**config.mk**
```make
export PLATFORM = ihp-sg13g2
export DESIGN_NAME = cfu_nq_sequencer
export DESIGN_NICKNAME = d
export VERILOG_FILES = /design/src/rtl/cfu_pkg.sv /design/src/rtl/cfu_cmd_hold.sv /design/src/rtl/cfu_nq_sequencer.sv
export SDC_FILE = /design/constraint.sdc
export NUM_CORES = 1
export LEC_CHECK = 0
export BUFFER_PORTS_ARGS = -buffer_cell sg13g2_buf_2
export CORE_ASPECT_RATIO = 1.5
export CORE_MARGIN = 20
export CORE_UTILIZATION = 40
export DETAILED_ROUTE_END_ITERATION = 10
export HOLD_SLACK_MARGIN = 0.08
export REMOVE_ABC_BUFFERS = 1
export SKIP_LAST_GASP = 1
export SLEW_MARGIN = 10
export SYNTH_ARGS = -nofsm -noshare
export SYNTH_HDL_FRONTEND = slang
export SYNTH_SLANG_ARGS = --single-unit
```
**constraint.sdc**
```tcl
create_clock -name clk -period 2.35 [get_ports clk]
set_input_delay 0.1175 -clock clk [delete_from_list [all_inputs] [get_ports clk]]
set_output_delay 0.1175 -clock clk [all_outputs]
set_load 0.02 [all_outputs]
```
**src/rtl/cfu_pkg.sv**
```systemverilog
// Shared definitions for the N-queens CFU command sequencer: function ids,
// sequencer state encoding and the command record passed to the hold stage.
package cfu_pkg;

  localparam int N_DEFAULT = 16;

  localparam logic [9:0] FID_INIT    = 10'd0;
  localparam logic [9:0] FID_KERNEL  = 10'd1;
  localparam logic [9:0] FID_GET_RET = 10'd2;

  typedef enum logic [2:0] {
    ST_IDLE,
    ST_INIT,
    ST_KERN,
    ST_GETRET,
    ST_DONE
  } seq_state_e;

  typedef struct packed {
    logic        valid;
    logic [9:0]  fid;
    logic [31:0] in0;
  } cmd_t;

endpackage

```
**src/rtl/cfu_cmd_hold.sv**
```systemverilog
// Command holding register: keeps valid, function id and payload frozen while
// the CFU applies backpressure, and loads the next command otherwise.
module cfu_cmd_hold
  import cfu_pkg::*;
(
  input  logic clk,
  input  logic reset,
  input  cmd_t nxt_cmd,
  input  logic cmd_ready,
  output cmd_t cmd
);

  cmd_t cmd_q, cmd_d;

  always_comb begin
    cmd_d = cmd_q;
    if (!cmd_q.valid || cmd_ready) cmd_d = nxt_cmd;
  end

  always_ff @(posedge clk) begin
    if (reset) cmd_q <= '0;
    else       cmd_q <= cmd_d;
  end

  assign cmd = cmd_q;

endmodule

```
**src/rtl/cfu_nq_sequencer.sv**
```systemverilog
// Autonomous N-queens CFU command sequencer: sweeps first-row columns and sums
// the per-column solution counts. Define CFU_SEQ_WATCHDOG_EN for the kernel-call watchdog.
module cfu_nq_sequencer
  import cfu_pkg::*;
#(
  parameter int          N          = N_DEFAULT,
  parameter int          COL_W      = 5,
  parameter logic [31:0] WDOG_LIMIT = 32'hFFFF_FFFF
) (
  input  logic             clk,
  input  logic             reset,
  input  logic             start,
  input  logic [COL_W-1:0] col_lo,
  input  logic [COL_W-1:0] col_hi,
  output logic             busy,
  output logic             done,
  output logic             err,
  output logic [31:0]      result,
  output logic [31:0]      kcalls,
  output logic             cmd_valid,
  input  logic             cmd_ready,
  output logic [9:0]       cmd_payload_function_id,
  output logic [31:0]      cmd_payload_inputs_0,
  output logic [31:0]      cmd_payload_inputs_1,
  output logic [31:0]      cmd_payload_inputs_2,
  input  logic             rsp_valid,
  output logic             rsp_ready,
  input  logic [31:0]      rsp_payload_outputs_0
);

  localparam logic [COL_W-1:0] COL_MAX = COL_W'(N - 1);

  seq_state_e       state_q, state_d;
  logic [COL_W-1:0] cur_q, cur_d;
  logic [COL_W-1:0] hi_q, hi_d;
  logic             busy_q, busy_d;
  logic             done_q, done_d;
  logic [31:0]      result_q, result_d;
  logic [31:0]      kcalls_q, kcalls_d;

  cmd_t             nxt_cmd, cmd;
  logic             fire;
  logic             rsp_zero;
  logic [COL_W-1:0] hi_clamped;
  logic             unused_rsp_valid;

`ifdef CFU_SEQ_WATCHDOG_EN
  logic             err_q, err_d;
  logic [31:0]      wdog_q, wdog_d;
`else
  logic [31:0]      unused_wdog_limit;
  assign unused_wdog_limit = WDOG_LIMIT;
`endif

  // The CFU answers combinationally, so a response is taken on the fire cycle.
  assign fire             = cmd.valid && cmd_ready;
  assign rsp_zero         = (rsp_payload_outputs_0 == 32'd0);
  assign hi_clamped       = (col_hi > COL_MAX) ? COL_MAX : col_hi;
  assign unused_rsp_valid = rsp_valid;

  always_comb begin
    state_d  = state_q;
    cur_d    = cur_q;
    hi_d     = hi_q;
    busy_d   = busy_q;
    result_d = result_q;
    kcalls_d = kcalls_q;
`ifdef CFU_SEQ_WATCHDOG_EN
    err_d    = err_q;
    wdog_d   = wdog_q;
`endif
    case (state_q)
      ST_IDLE: begin
        if (start) begin
          cur_d    = col_lo;
          hi_d     = hi_clamped;
          result_d = 32'd0;
          kcalls_d = 32'd0;
          busy_d   = 1'b1;
`ifdef CFU_SEQ_WATCHDOG_EN
          err_d    = 1'b0;
          wdog_d   = 32'd0;
`endif
          state_d  = (col_lo > hi_clamped) ? ST_DONE : ST_INIT;
        end
      end
      ST_INIT: begin
        if (fire) state_d = ST_KERN;
      end
      ST_KERN: begin
        if (fire) begin
          kcalls_d = kcalls_q + 32'd1;
`ifdef CFU_SEQ_WATCHDOG_EN
          wdog_d   = wdog_q + 32'd1;
          if (rsp_zero) begin
            state_d = ST_GETRET;
          end else if (wdog_q + 32'd1 == WDOG_LIMIT) begin
            state_d = ST_DONE;
            err_d   = 1'b1;
          end
`else
          if (rsp_zero) state_d = ST_GETRET;
`endif
        end
      end
      ST_GETRET: begin
        if (fire) begin
          result_d = result_q + rsp_payload_outputs_0;
          if (cur_q == hi_q) begin
            state_d = ST_DONE;
          end else begin
            cur_d   = cur_q + COL_W'(1);
            state_d = ST_INIT;
`ifdef CFU_SEQ_WATCHDOG_EN
            wdog_d  = 32'd0;
`endif
          end
        end
      end
      ST_DONE: begin
        busy_d  = 1'b0;
        state_d = ST_IDLE;
      end
      default: state_d = ST_IDLE;
    endcase
    done_d = (state_d == ST_DONE);
  end

  // Next command follows the next state; the hold stage only loads it when
  // the current command has fired or nothing is pending.
  always_comb begin
    nxt_cmd = '0;
    case (state_d)
      ST_INIT: begin
        nxt_cmd.valid = 1'b1;
        nxt_cmd.fid   = FID_INIT;
        nxt_cmd.in0   = 32'(cur_d);
      end
      ST_KERN: begin
        nxt_cmd.valid = 1'b1;
        nxt_cmd.fid   = FID_KERNEL;
      end
      ST_GETRET: begin
        nxt_cmd.valid = 1'b1;
        nxt_cmd.fid   = FID_GET_RET;
      end
      default: nxt_cmd = '0;
    endcase
  end

  always_ff @(posedge clk) begin
    if (reset) begin
      state_q  <= ST_IDLE;
      cur_q    <= '0;
      hi_q     <= '0;
      busy_q   <= 1'b0;
      done_q   <= 1'b0;
      result_q <= 32'd0;
      kcalls_q <= 32'd0;
`ifdef CFU_SEQ_WATCHDOG_EN
      err_q    <= 1'b0;
      wdog_q   <= 32'd0;
`endif
    end else begin
      state_q  <= state_d;
      cur_q    <= cur_d;
      hi_q     <= hi_d;
      busy_q   <= busy_d;
      done_q   <= done_d;
      result_q <= result_d;
      kcalls_q <= kcalls_d;
`ifdef CFU_SEQ_WATCHDOG_EN
      err_q    <= err_d;
      wdog_q   <= wdog_d;
`endif
    end
  end

  cfu_cmd_hold u_cmd_hold (
    .clk       (clk),
    .reset     (reset),
    .nxt_cmd   (nxt_cmd),
    .cmd_ready (cmd_ready),
    .cmd       (cmd)
  );

  assign busy                    = busy_q;
  assign done                    = done_q;
  assign result                  = result_q;
  assign kcalls                  = kcalls_q;
`ifdef CFU_SEQ_WATCHDOG_EN
  assign err                     = err_q;
`else
  assign err                     = 1'b0;
`endif
  assign cmd_valid               = cmd.valid;
  assign cmd_payload_function_id = cmd.fid;
  assign cmd_payload_inputs_0    = cmd.in0;
  assign cmd_payload_inputs_1    = 32'd0;
  assign cmd_payload_inputs_2    = 32'd0;
  assign rsp_ready               = cmd.valid;

endmodule
```
# Word-level counts from Yosys, hierarchy flattened
# Index checks and enable logic that the tools add are counted.
# word_totals
regBits,122
inputBits,47
elab_cells,61
# op_classes
addsub,3
order_cmp,2
eq_ne,12
n_mux,22
reduce_logical,12
# ops
operator,count
$pmux W32 S2,2
$mux W32,3
$pmux W11 S3,1
$add A32 B1 Y32 const B,1
$add A32 B32 Y32,1
$logic_not A32 Y1,1
$mux W5,5
$mux W3,7
$eq A3 B2 Y1 const B,4
$pmux W3 S4,1
$pmux W5 S2,1
$eq A3 B1 Y1 const B,2
$eq A3 B3 Y1 const B,2
$ne A2 B2 Y1 const B,3
$reduce_and A3 Y1,2
$reduce_bool A2 Y1,3
$add A5 B1 Y5 const B,1
$eq A5 B5 Y1,1
$gt A5 B4 Y1 const B,1
$gt A5 B5 Y1,1
$reduce_and A2 Y1,2
$logic_not A3 Y1,1
$pmux W1 S2,1
$logic_and A1 B1 Y1,1
3 further kinds,3

# Depth between registers and ports, before layout
# Gate-level depths: netlist of the first run.
# logic_depth
depth_word,8
ltp_mapped,13
depth_no_buf,10

# Cells and area by module
# A second synthesis of the first run with hierarchy kept.
# unflattened
cells_unflattened,1017
area_unflattened_um2,14926.2
# modules_own_cells
mod,n_inst,cells_per_inst,area_each_um2,seq_area_each_um2
cfu_nq_sequencer,1,828,10892.8,3772.1
cfu_cmd_hold,1,189,4033.4,2106.5

# Worst setup path before layout of the first run
# OpenSTA, ideal clock, no wires.
# synth_path
kind,reg-to-reg
start,reg result_q[1] (netlist: result[1])
end,reg result_q[23] (netlist: result[23])
arrival_time_ns,1.761
setup_slack_ns,0.451
path_stages_with_launch,14
path_buffers,3
cell_sequence,dfrbpq_1 a22oi_1 o21ai_1 buf_4 a21oi_1 a221oi_1 buf_4 o21ai_1 or4_1 buf_2 and3_1 and2_1 or3_1 a221oi_1
# synth_via
elab_chain_cells,3
# synth_lines
element,line,rtl
"start, declared",cfu_nq_sequencer.sv:38,"logic [31:0] result_q, result_d;"
"start signal, assigned",cfu_nq_sequencer.sv:170,result_q <= result_d;
$add A32 B32 Y32,cfu_nq_sequencer.sv:108,result_d = result_q + rsp_payload_outputs_0;
$mux W32,cfu_nq_sequencer.sv:107,if (fire) begin
$pmux W32 S2,cfu_nq_sequencer.sv:72,case (state_q)
# Every way passes these cells. The select of a mux whose other input is x is not followed.
# A chain may end at the register's enable or synchronous reset.

# Worst setup path after layout of the first run
# layout_path
start,reg result_q[21] (netlist: result[21])
end,reg result_q[31] (netlist: result[31])
# Same word-level chain as after synthesis.

==> results of run 1 <==
[worst max-delay path, cell delays in order (launching register included)]
cell	delay [ps]
dfrbpq_1	260
or2_1	130
o21ai_1	110
a221oi_1	350
nor2b_1	290
nand4_1	160
o21ai_1	100
nor2_1	60
a221oi_1	220
nor4_1	100
or4_1	210
[cell usage in the layout (no fill, tap or decap), types with 13 or more instances in the layout]
| cell type | instances |
|---|---|
| nor2_1 | 128 |
| buf_2 | 122 |
| tielo | 100 |
| dfrbpq_1 | 85 |
| tiehi | 85 |
| a21oi_1 | 72 |
| o21ai_1 | 69 |
| nand2_1 | 63 |
| inv_1 | 62 |
| buf_1 | 48 |
| nor3_1 | 47 |
| nand3_1 | 41 |
| a22oi_1 | 32 |
| nand4_1 | 29 |
| and2_1 | 27 |
| xnor2_1 | 27 |
| a21o_1 | 25 |
| xor2_1 | 22 |
| nor4_1 | 21 |
| a221oi_1 | 18 |
| buf_16 | 16 |
| and3_1 | 15 |
| dlygate4sd3_1 | 13 |
[metrics by stage]
stage	instance area [um^2]	setup slack [ps]	total power [uW]	hold WS, ps	util (%)
after global placement	14200	307	2350	292	43.9
final	15300	238	3890	111	47.1
after CTS	15300	254	3920	81.0	47.1
after global routing	15300	48.4	4030	95.4	47.1
after detailed placement	14200	280	2350	285	43.9
after floorplan	12800	264	2220	170	-
[worst paths after layout]
kind	slack [ps]	to	depth (start not counted)	startpoint
setup / recovery	240	result[31]$_SDFFE_PP0P_	10	result[21]$_SDFFE_PP0P_
hold / removal	110	cur_q[0]$_SDFF_PP0_	3	col_lo[0]
hold reg to reg	290	busy$_SDFFE_PP0P_	2	busy$_SDFFE_PP0P_
setup reg to reg	240	result[31]$_SDFFE_PP0P_	10	result[21]$_SDFFE_PP0P_
[registers in the layout (all words and copies together) (netlist names)]
signal          cells
kcalls             32
result             32
u_cmd_hold.cmd      8
cur_q               5
hi_q                4
state_q             3
busy                1
[where the power goes]
group | switching (uW) | internal, uW
clock | 502 | 1030
sequential | 13.1 | 1980
combinational | 256 | 101
total | 771 | 3120
[kinds of logic (layout without fill, tap and decap cells)]
group	after synthesis	in the layout
AO/OA/AOI/OAI	216	216
XOR/XNOR	49	49
buffers and inverters	245	262
flip-flops	85	85
multiplexers	1	1
other	2	185
AND/OR/NAND/NOR	447	447
[routing by layer]
layer   wire [um]  track usage (%)
Metal2      16700             22.3
Metal3      13600             12.9
Metal5          0                0
Metal4       1170           0.0818
[area by class of cell]
class / instances / share of cell area, %
timing repair buffer: 183 / 10.9
multi-input combinational: 713 / 45.9
clock inverter: 11 / 0.392
tie: 185 / 8.80
inverter: 51 / 1.82
sequential: 85 / 27.3
clock buffer: 17 / 4.91
[timing repair]
action	CTS	global route
resized for setup	0	0
endpoints found under the setup margin	0	0
hold buffers	13	0
hold endpoints to repair	12	0
==> results by group, run 1 <==
Status
  • Run status: finished, violations left
  • Failing checks: max-fanout violations

Floorplanning
  • Die footprint: 0.0493 mm^2
  • Initial Utilization: 40.6%
  • Tap cell count: 0
  • Core Region: 0.0324 mm^2
  • Core Rows: 58
  • Die Height: 262 um
  • Ports: ~220
  • Die Wd: 188 um

Timing
  • Post-route clock skew: roughly 6.0 ps
  • Pins over their fanout limit: 1
  • Setup TNS: 0 ps
  • Relative slew slack: about four fifths
  • Minimum clock period: 2110 ps
  • Final setup fails: 0
  • Tcrit/Tclk final: 89.9%
  • Highest Clock Rate: 473 MHz
  • Max-slew violation count: 0
  • Final Hold Fails: 0
  • RSZ-0062 raised after global routing: no
  • Worst-margin pin slew: 465 ps

Route
  • Via count: 7170
  • Total Wirelength: between 30000 and 40000 um
  • Number of remaining DRC errors: 0
  • Final ANT Viol Nets: 0
  • Iteration-0 DRC Markers: 448
  • Via density: between 5 and 6
  • Routed wire per std cell: approximately 25 um
  • First-pass DRT Iterations: 4

CTS
  • TritonCTS clock tree: done
  • TritonCTS Buffers: 17
  • Clk sink count: 85
  • Clock Latency Late Sink: approximately 300 ps
  • CTS root buf: buf_8
  • Post-CTS Setup Inserts: 0
  • H-tree depth: 4
  • Clk pin slew, worst setup/hold paths: around 30 ps
  • Worst-case clock buffer depth: 2

GRT
  • Antenna violations before repair: 0
  • GRT overflow: 0
  • Vias in the first global route: 6982
  • First-pass GRT wire length: 48000 um
  • Largest net degree at the start of global routing: 17
  • Gr usage total: 8.54%

Cells and area
  • Fin cells: 1245
  • Area growth, synth to finish: 16.1%
  • Proportion of layout cells with a drive suffix above 1: 11.9%
  • Nets: 1283
  • Ant diodes: 0
  • Area of the multi-input gates: 0.00700 mm^2
  • Layout fillers: 2034
  • FF+latch area: 0.00416 mm^2

Logic synthesis
  • Most area-hungry cell type in the Yosys netlist: dfrbpq_1
  • Post-synth top area share: 31.7%
  • Largest family of logic cells by synthesized area: simple AND/OR/NAND/NOR gates
  • Synthesized flop and latch total: 85
  • Largest cells by area after synthesis: dfrbpq_1, buf_1, nor2_1, a21oi_1, o21ai_1
  • Number of distinct library cells after synthesis: 37
  • Synthesized area: about 0.013 mm^2
  • Cells after Synth: between 1000 and 1500
  • Mux cell area share after synthesis: less than 1%
  • Xor and xnor fraction of the mapped netlist area: 5.41%
  • Complex-gate fraction of the synthesized area: 16.8%
  • Most common cell in the netlist: buf_1
  • Syn_area_per_cell: around 13 um^2
  • Seq/Total Area, Yosys: 31.7%
  • Simple-gate share of the synthesized area: between 30 and 40%
  • Top post-synthesis cells by count: buf_1, nor2_1, dfrbpq_1, a21oi_1, o21ai_1
  • Yosys warns: 1
  • Main synth FF type: dfrbpq_1

Critical path
  • Startpoint class of the critical path: flip-flop
  • Critical Path RT: roughly 2500 ps
  • Crit path kind: flip-flop to flip-flop
  • Worst Setup End Kind: flip-flop
  • Data arrival, critical path: 2290 ps
  • Worst Path Max Fanout: 7

Min path
  • Hold crit path type: input port to flip-flop

Place
  • Buffers on Ports: 120
  • Gpl congestion: between 0.5 and 0.6
  • DP Cell Count: 1204
  • Final HPWL DP: 25800 um

Pwr
  • Power Density: 255 mW/mm^2
  • Lkg Pwr: 1.13 uW
  • Maximum VDD drop: 4.89 mV

Flow run
  • Max-cap violations: 0
Note: power is estimated with default switching activity, not from simulation.
==> run 2: changes to the inputs <==
clock period = 2.1 ns   (was 2.35 ns; I/O delays follow)
==> run 2 against run 1 <==
The flow still finishes with violations (max-fanout violations). Clock power increased by 13%. Global-route usage about the same. Sequential power increased by 12%. Sequential cell count unchanged. Worst setup slack got worse by 85 ps. Clock skew increased by 13 ps. Critical path type unchanged. Critical endpoint is now kcalls[31]$_SDFFE_PP0P_. Largest cell class unchanged. Largest power group unchanged. Highest routed layer unchanged.
==> results by group, run 2 (synthesized netlist as in run 1, its figures left out) <==
Status
  • Run status: finished, violations left
  • Failing checks: max-fanout violations

CTS
  • H-tree depth: 4 (unchanged)
  • Clk pin slew, worst setup/hold paths: 30 ps (about the same)
  • CTS root buf: buf_8
  • TritonCTS clock tree: done
  • Clk sink count: 85 (unchanged)
  • TritonCTS Buffers: 17 (unchanged)
  • Worst-case clock buffer depth: 2 (unchanged)
  • Clock Latency Late Sink: 310 ps (about the same)

Critical path
  • Data arrival, critical path: 2130 ps (-160 ps)
  • Worst Setup End Kind: flip-flop
  • Critical Path RT: 2280 ps (-240 ps)
  • Startpoint class of the critical path: flip-flop
  • Crit path kind: flip-flop to flip-flop
  • Worst Path Max Fanout: 5 (-2)

Place
  • Final HPWL DP: 26000 um (+0.84%)
  • Buffers on Ports: 120 (unchanged)
  • Pre-CTS setup slack: 150 ps (-130 ps)
  • Gpl congestion: 0.580 (-0.22%)
  • DP Cell Count: 1214 (+0.83%)

Pwr
  • Power Density: 284 mW/mm^2 (+11%)
  • Lkg Pwr: 1.11 uW (-0.95%)
  • Maximum VDD drop: 5.21 mV (+6.4%)

Timing
  • Minimum clock period: 1950 ps (-165 ps)
  • Setup WS post-layout: 153 ps (-84.9 ps)
  • Setup TNS: 0 ps (unchanged)
  • Post-route clock skew: 19.3 ps (+13.3 ps)
  • Relative slew slack: 77.4% (-4.1 points)
  • Final setup fails: 0 (unchanged)
  • Highest Clock Rate: 514 MHz (+8.5%)
  • Max-slew violation count: 0 (unchanged)
  • Min Hold Slack: 117 ps (+6.16 ps)
  • Worst-margin pin slew: 567 ps (+103 ps)
  • Pins over their fanout limit: 1 (unchanged)
  • Final Hold Fails: 0 (unchanged)
  • Tcrit/Tclk final: 92.7% (+2.8 points)

Cells and area
  • Most common cell after layout, fill and taps aside: nor2_1
  • Proportion of layout cells with a drive suffix above 1: 11.9% (+0.017 points)
  • Area growth, synth to finish: 17.1%
  • Fin cells: 1260 (+1.2%)
  • Commonest cells after routing, fill and taps aside: nor2_1, buf_2, tielo, dfrbpq_1, tiehi
  • Nets: 1298 (+1.2%)
  • Ant diodes: 0 (unchanged)

Route
  • Metal3 wire length: 13400 um (-1.3%)
  • Total Wirelength: 31900 um (+1.4%)
  • DRT Metal2 WL: 17100 um (+2.0%)
  • First-pass DRT Iterations: 4 (unchanged)
  • Routed Metal4 length: 1470 um (+26%)
  • Iteration-0 DRC Markers: 545 (+22%)
  • Number of remaining DRC errors: 0 (unchanged)
  • Via count: 7310 (+2.0%)
  • Final ANT Viol Nets: 0 (unchanged)
  • Via density: 5.80 (+0.74%)
  • Routed wire per std cell: 25.3 um (+0.23%)

Floorplanning
  • Core Rows: 58 (unchanged)
  • Ports: 222 (unchanged)
  • Die footprint: 0.0493 mm^2 (unchanged)
  • Initial Utilization: 40.6% (unchanged)
  • Die Height: 262 um (unchanged)
  • Die Wd: 188 um (unchanged)
  • Tap cell count: 0 (unchanged)
  • Core Region: 0.0324 mm^2 (unchanged)

GRT
  • Gr usage total: 8.57% (+0.030 points)
  • Vias in the first global route: 6973 (-0.13%)
  • Antenna violations before repair: 0 (unchanged)
  • GRT overflow: 0 (unchanged)
  • First-pass GRT wire length: 48200 um (+0.48%)
  • Largest net degree at the start of global routing: 17 (unchanged)

Min path
  • Hold crit path type: input port to flip-flop

Flow run
  • Max-cap violations: 0 (unchanged)
==> run 2: repair_timing <==
action / CTS / global route
setup buffers: 0 / 3
resized for setup: 0 / 1
endpoints found under the setup margin: 0 / 7
hold endpoints to repair: 11 / 0
hold buffers: 15 / 0
==> run 2: worst paths after layout <==
path	startpoint	end	slack [ps]	cells past startpoint
setup / recovery	kcalls[9]$_SDFFE_PP0P_	kcalls[31]$_SDFFE_PP0P_	150	11
hold / removal	rsp_payload_outputs_0[15]	result[15]$_SDFFE_PP0P_	120	4
setup reg to reg	kcalls[9]$_SDFFE_PP0P_	kcalls[31]$_SDFFE_PP0P_	150	11
hold reg to reg	busy$_SDFFE_PP0P_	busy$_SDFFE_PP0P_	300	2
==> run 2: worst max-delay path, stage by stage, from the launching register on <==
cell and delay (ps):
dfrbpq_1 230, and4_1 190, and4_1 180, and3_1 170, and4_1 210, and2_1 160, and3_1 190, nand4_1 110
buf_2 120, nor3_1 110, xnor2_1 110, nor2_1 40
==> run 2: final cells by class <==
cell class	instances	area (um^2)
Tie cell	185	1340
Clock buffer	17	749
Multi-Input combinational cell	713	7010
Inverter	51	278
Clock inverter	11	59.9
Timing Repair Buffer	198	1800
Sequential cell	85	4160
Fill cell	2050	17000
==> run 2: power by group <==
part	internal (uW)	total [uW]	switching [uW]
clock network	1160	1730	572
registers	2220	2230	14.4
logic	117	405	289
==> run 2: stage by stage <==
| step | power, uW | instance area [um^2] | utilization [%] |
|---|---|---|---|
| finish | 4370 | 15400 | 47.5 |
| global route | 4520 | 15400 | 47.5 |
| CTS | 4400 | 15400 | 47.4 |
| detailed placement | 2630 | 14300 | 44.2 |
| global placement | 2630 | 14300 | 44.2 |
| floorplan | 2480 | 12800 | - |
==> run 2: routing by layer <==
metal,vias up,global-route usage [%],share of wire [%]
Metal1,3793,-,-
Metal2,3297,22.8,53
Metal3,220,12.5,42
Metal4,0,0.236,4.6
Metal5,-,0,0
==> run 3: changes to the inputs <==
CORE_UTILIZATION = 45   (was 40)
PLACE_DENSITY = 0.69   (was unset)
RECOVER_POWER = 100   (was unset)
==> run 3 against run 2 <==
Global-route usage up 0.71 points. Critical path depth unchanged. First-iteration DRC count down 10%. Critical path type unchanged. Worst setup slack better by 23 ps. The run still ends with max-fanout violations unresolved.
==> results by group, run 3 (synthesized netlist as in run 1, its figures left out) <==
Pwr
  • Clock share of power: 39.4% (-0.2 points)
  • Power Density: 285 mW/mm^2 (+0.47%)
  • Flop pwr share: 51.2% (about the same)
  • Maximum VDD drop: 8.16 mV (+57%)
  • Lkg Pwr: 0.864 uW (-23%)
  • Switching Share: 19.9% (-0.11 points)
  • Internal: 3490 uW (about the same)
  • Switching power: 868 uW (-0.72%)
  • Combinational power share: 9.3% (about the same)

GRT
  • First-pass GRT wire length: 47600 um (-1.2%)
  • Largest net degree at the start of global routing: 17 (unchanged)
  • GRT overflow: 0 (unchanged)
  • Gr usage total: 9.28% (+0.71 points)
  • Vias in the first global route: 6995 (+0.32%)
  • Antenna violations before repair: 0 (unchanged)

Critical path
  • Startpoint class of the critical path: flip-flop
  • Crit path kind: flip-flop to flip-flop
  • Worst Setup End Kind: flip-flop
  • Critical Path RT: 2270 ps (about the same)
  • Worst r2r path cells: 11 (unchanged)
  • Reg2reg end: result[31]$_SDFFE_PP0P_
  • Worst reg2reg setup slack: 180 ps (+20 ps)
  • Worst Path Max Fanout: 7 (+2)
  • Data arrival, critical path: 2100 ps (-30 ps)
  • Reg2reg start: result[1]$_SDFFE_PP0P_
  • Crit path from: result[1]$_SDFFE_PP0P_

Min path
  • Hold crit path type: input port to flip-flop
  • Hold Startpoint: rsp_payload_outputs_0[0]
  • Hold Path Cell Cnt: 4 (unchanged)
  • Hold Path End: result[0]$_SDFFE_PP0P_

Route
  • Via density: 5.79 (-0.17%)
  • Number of remaining DRC errors: 0 (unchanged)
  • Total Wirelength: 31300 um (-1.8%)
  • DRT Metal2 WL: 16400 um (-4.0%)
  • Via count: 7321 (+0.15%)
  • Final ANT Viol Nets: 0 (unchanged)
  • Iteration-0 DRC Markers: 489 (-10%)
  • First-pass DRT Iterations: 4 (unchanged)
  • Routed wire per std cell: 24.8 um (-2.1%)
  • Metal3 wire length: 13500 um (+1.2%)
  • Routed Metal4 length: 1410 um (-4.2%)

Floorplanning
  • Die Height: 249 um (-4.8%)
  • Die footprint: 0.0448 mm^2 (-9.1%)
  • Core Region: 0.0284 mm^2 (-12%)
  • Ports: 222 (unchanged)
  • Die Wd: 180 um (-4.5%)
  • Initial Utilization: 46.3% (+5.7 points)
  • Tap cell count: 0 (unchanged)
  • Core Rows: 54 (-6.9%)

Cells and area
  • Most common cell after layout, fill and taps aside: buf_1
  • Area growth, synth to finish: 16.4%
  • Proportion of layout cells with a drive suffix above 1: 6.01% (-5.9 points)
  • Nets: 1302 (+0.31%)
  • Ant diodes: 0 (unchanged)
  • Commonest cells after routing, fill and taps aside: buf_1, nor2_1, tielo, dfrbpq_1, tiehi

Timing
  • Pins over their fanout limit: 1 (unchanged)
  • RSZ-0062 raised after global routing: no
  • Max-slew violation count: 0 (unchanged)
  • Post-route clock skew: 11.3 ps (-7.97 ps)
  • Tcrit/Tclk final: 91.7% (-1.1 points)
  • Highest Clock Rate: 520 MHz (+1.2%)
  • Min Hold Slack: 113 ps (-4.04 ps)
  • Setup TNS: 0 ps (unchanged)
  • Worst-margin pin slew: 533 ps (-34.2 ps)
  • Final Hold Fails: 0 (unchanged)
  • Relative slew slack: 78.7% (+1.4 points)
  • Minimum clock period: 1920 ps (-22.6 ps)
  • Final setup fails: 0 (unchanged)

CTS
  • H-tree depth: 4 (unchanged)
  • TritonCTS Buffers: 17 (unchanged)
  • Worst-case clock buffer depth: 2 (unchanged)
  • Clock Latency Late Sink: 300 ps (about the same)
  • Clk pin slew, worst setup/hold paths: 30 ps (about the same)
  • CTS root buf: buf_8
  • Clk sink count: 85 (unchanged)
  • TritonCTS clock tree: done

Place
  • Gpl congestion: 0.570 (-1.8%)
  • Final HPWL DP: 25700 um (-1.2%)
  • Buffers on Ports: 120 (unchanged)

Flow run
  • Max-cap violations: 0 (unchanged)

Status
  • Failing checks: max-fanout violations
  • Run status: finished, violations left
run 3: changes by cell type in the layout (fill, tap and decap cells not counted), moves of 2 or more:
cell / before / now
nor2b_2: 2 / 0
dlygate4sd3_1: 15 / 13
buf_2: 123 / 49
nor2b_1: 7 / 9
buf_1: 60 / 139
run 3: layout make-up:
cell class,count,area [um^2]
fill,1757,13100
timing repair buffer,202,1690
clock buffer,17,749
multi-input combinational,713,7010
sequential,85,4160
clock inverter,11,59.9
inverter,51,278
tie,185,1340
run 3: worst max path at each step:
| stage | endpoint | cells past startpoint |
|---|---|---|
| 3_3_place_gp | result[24]$_SDFFE_PP0P_ | 11 |
| 5_1_grt | result[24]$_SDFFE_PP0P_ | 10 |
| 6_report | result[31]$_SDFFE_PP0P_ | 11 |
| 2_1_floorplan | result[23]$_SDFFE_PP0P_ | 10 |
| 4_1_cts | result[24]$_SDFFE_PP0P_ | 11 |
| 3_5_place_dp | result[24]$_SDFFE_PP0P_ | 11 |
run 3: worst max-delay path: stages (launching register included):
cell      delay (ps)
dfrbpq_1         210
nor2_1           160
o21ai_1          120
a21oi_1          100
a221oi_1          90
buf_2            140
a221oi_1         220
and4_1           240
or2_1            120
a221oi_1          70
nor4_1           200
or4_1            140
run 3: what timing repair did:
| item | CTS | global route |
|---|---|---|
| setup buffers | 0 | 5 |
| setup endpoints to repair | 0 | 10 |
| hold endpoints to repair | 9 | 0 |
| gates resized for setup | 0 | 4 |
| hold buffers | 13 | 0 |
run 3: power groups by stage:
stage	sequential, uW	combinational [uW]	clock, uW
floorplan	2260	226	0
global placement	2250	376	0
detailed placement	2250	379	0
CTS	2230	394	1750
global route	2230	454	1820
finish	2230	406	1720
run 3: routing by layer:
layer | share of wire (%) | vias up | GRT usage, %
Metal3 | 43 | 234 | 13.9
Metal5 | 0 | - | 0
Metal4 | 4.5 | 0 | 0.0299
Metal2 | 52 | 3290 | 24.2
Metal1 | - | 3797 | -
run 3: per-stage QoR:
step                      instance area [um^2]  instances  power, uW  setup slack (ps)  utilization (%)
after global placement                   14400       1218       2630               118             50.6
final                                    15300       1264       4360               175             53.8
after CTS                                15400       1259       4380               103             54.2
after detailed placement                 14400       1218       2630               123             50.6
after global routing                     15300       1264       4500              5.38             53.8
after floorplan                          12800       1034       2480              13.7                -
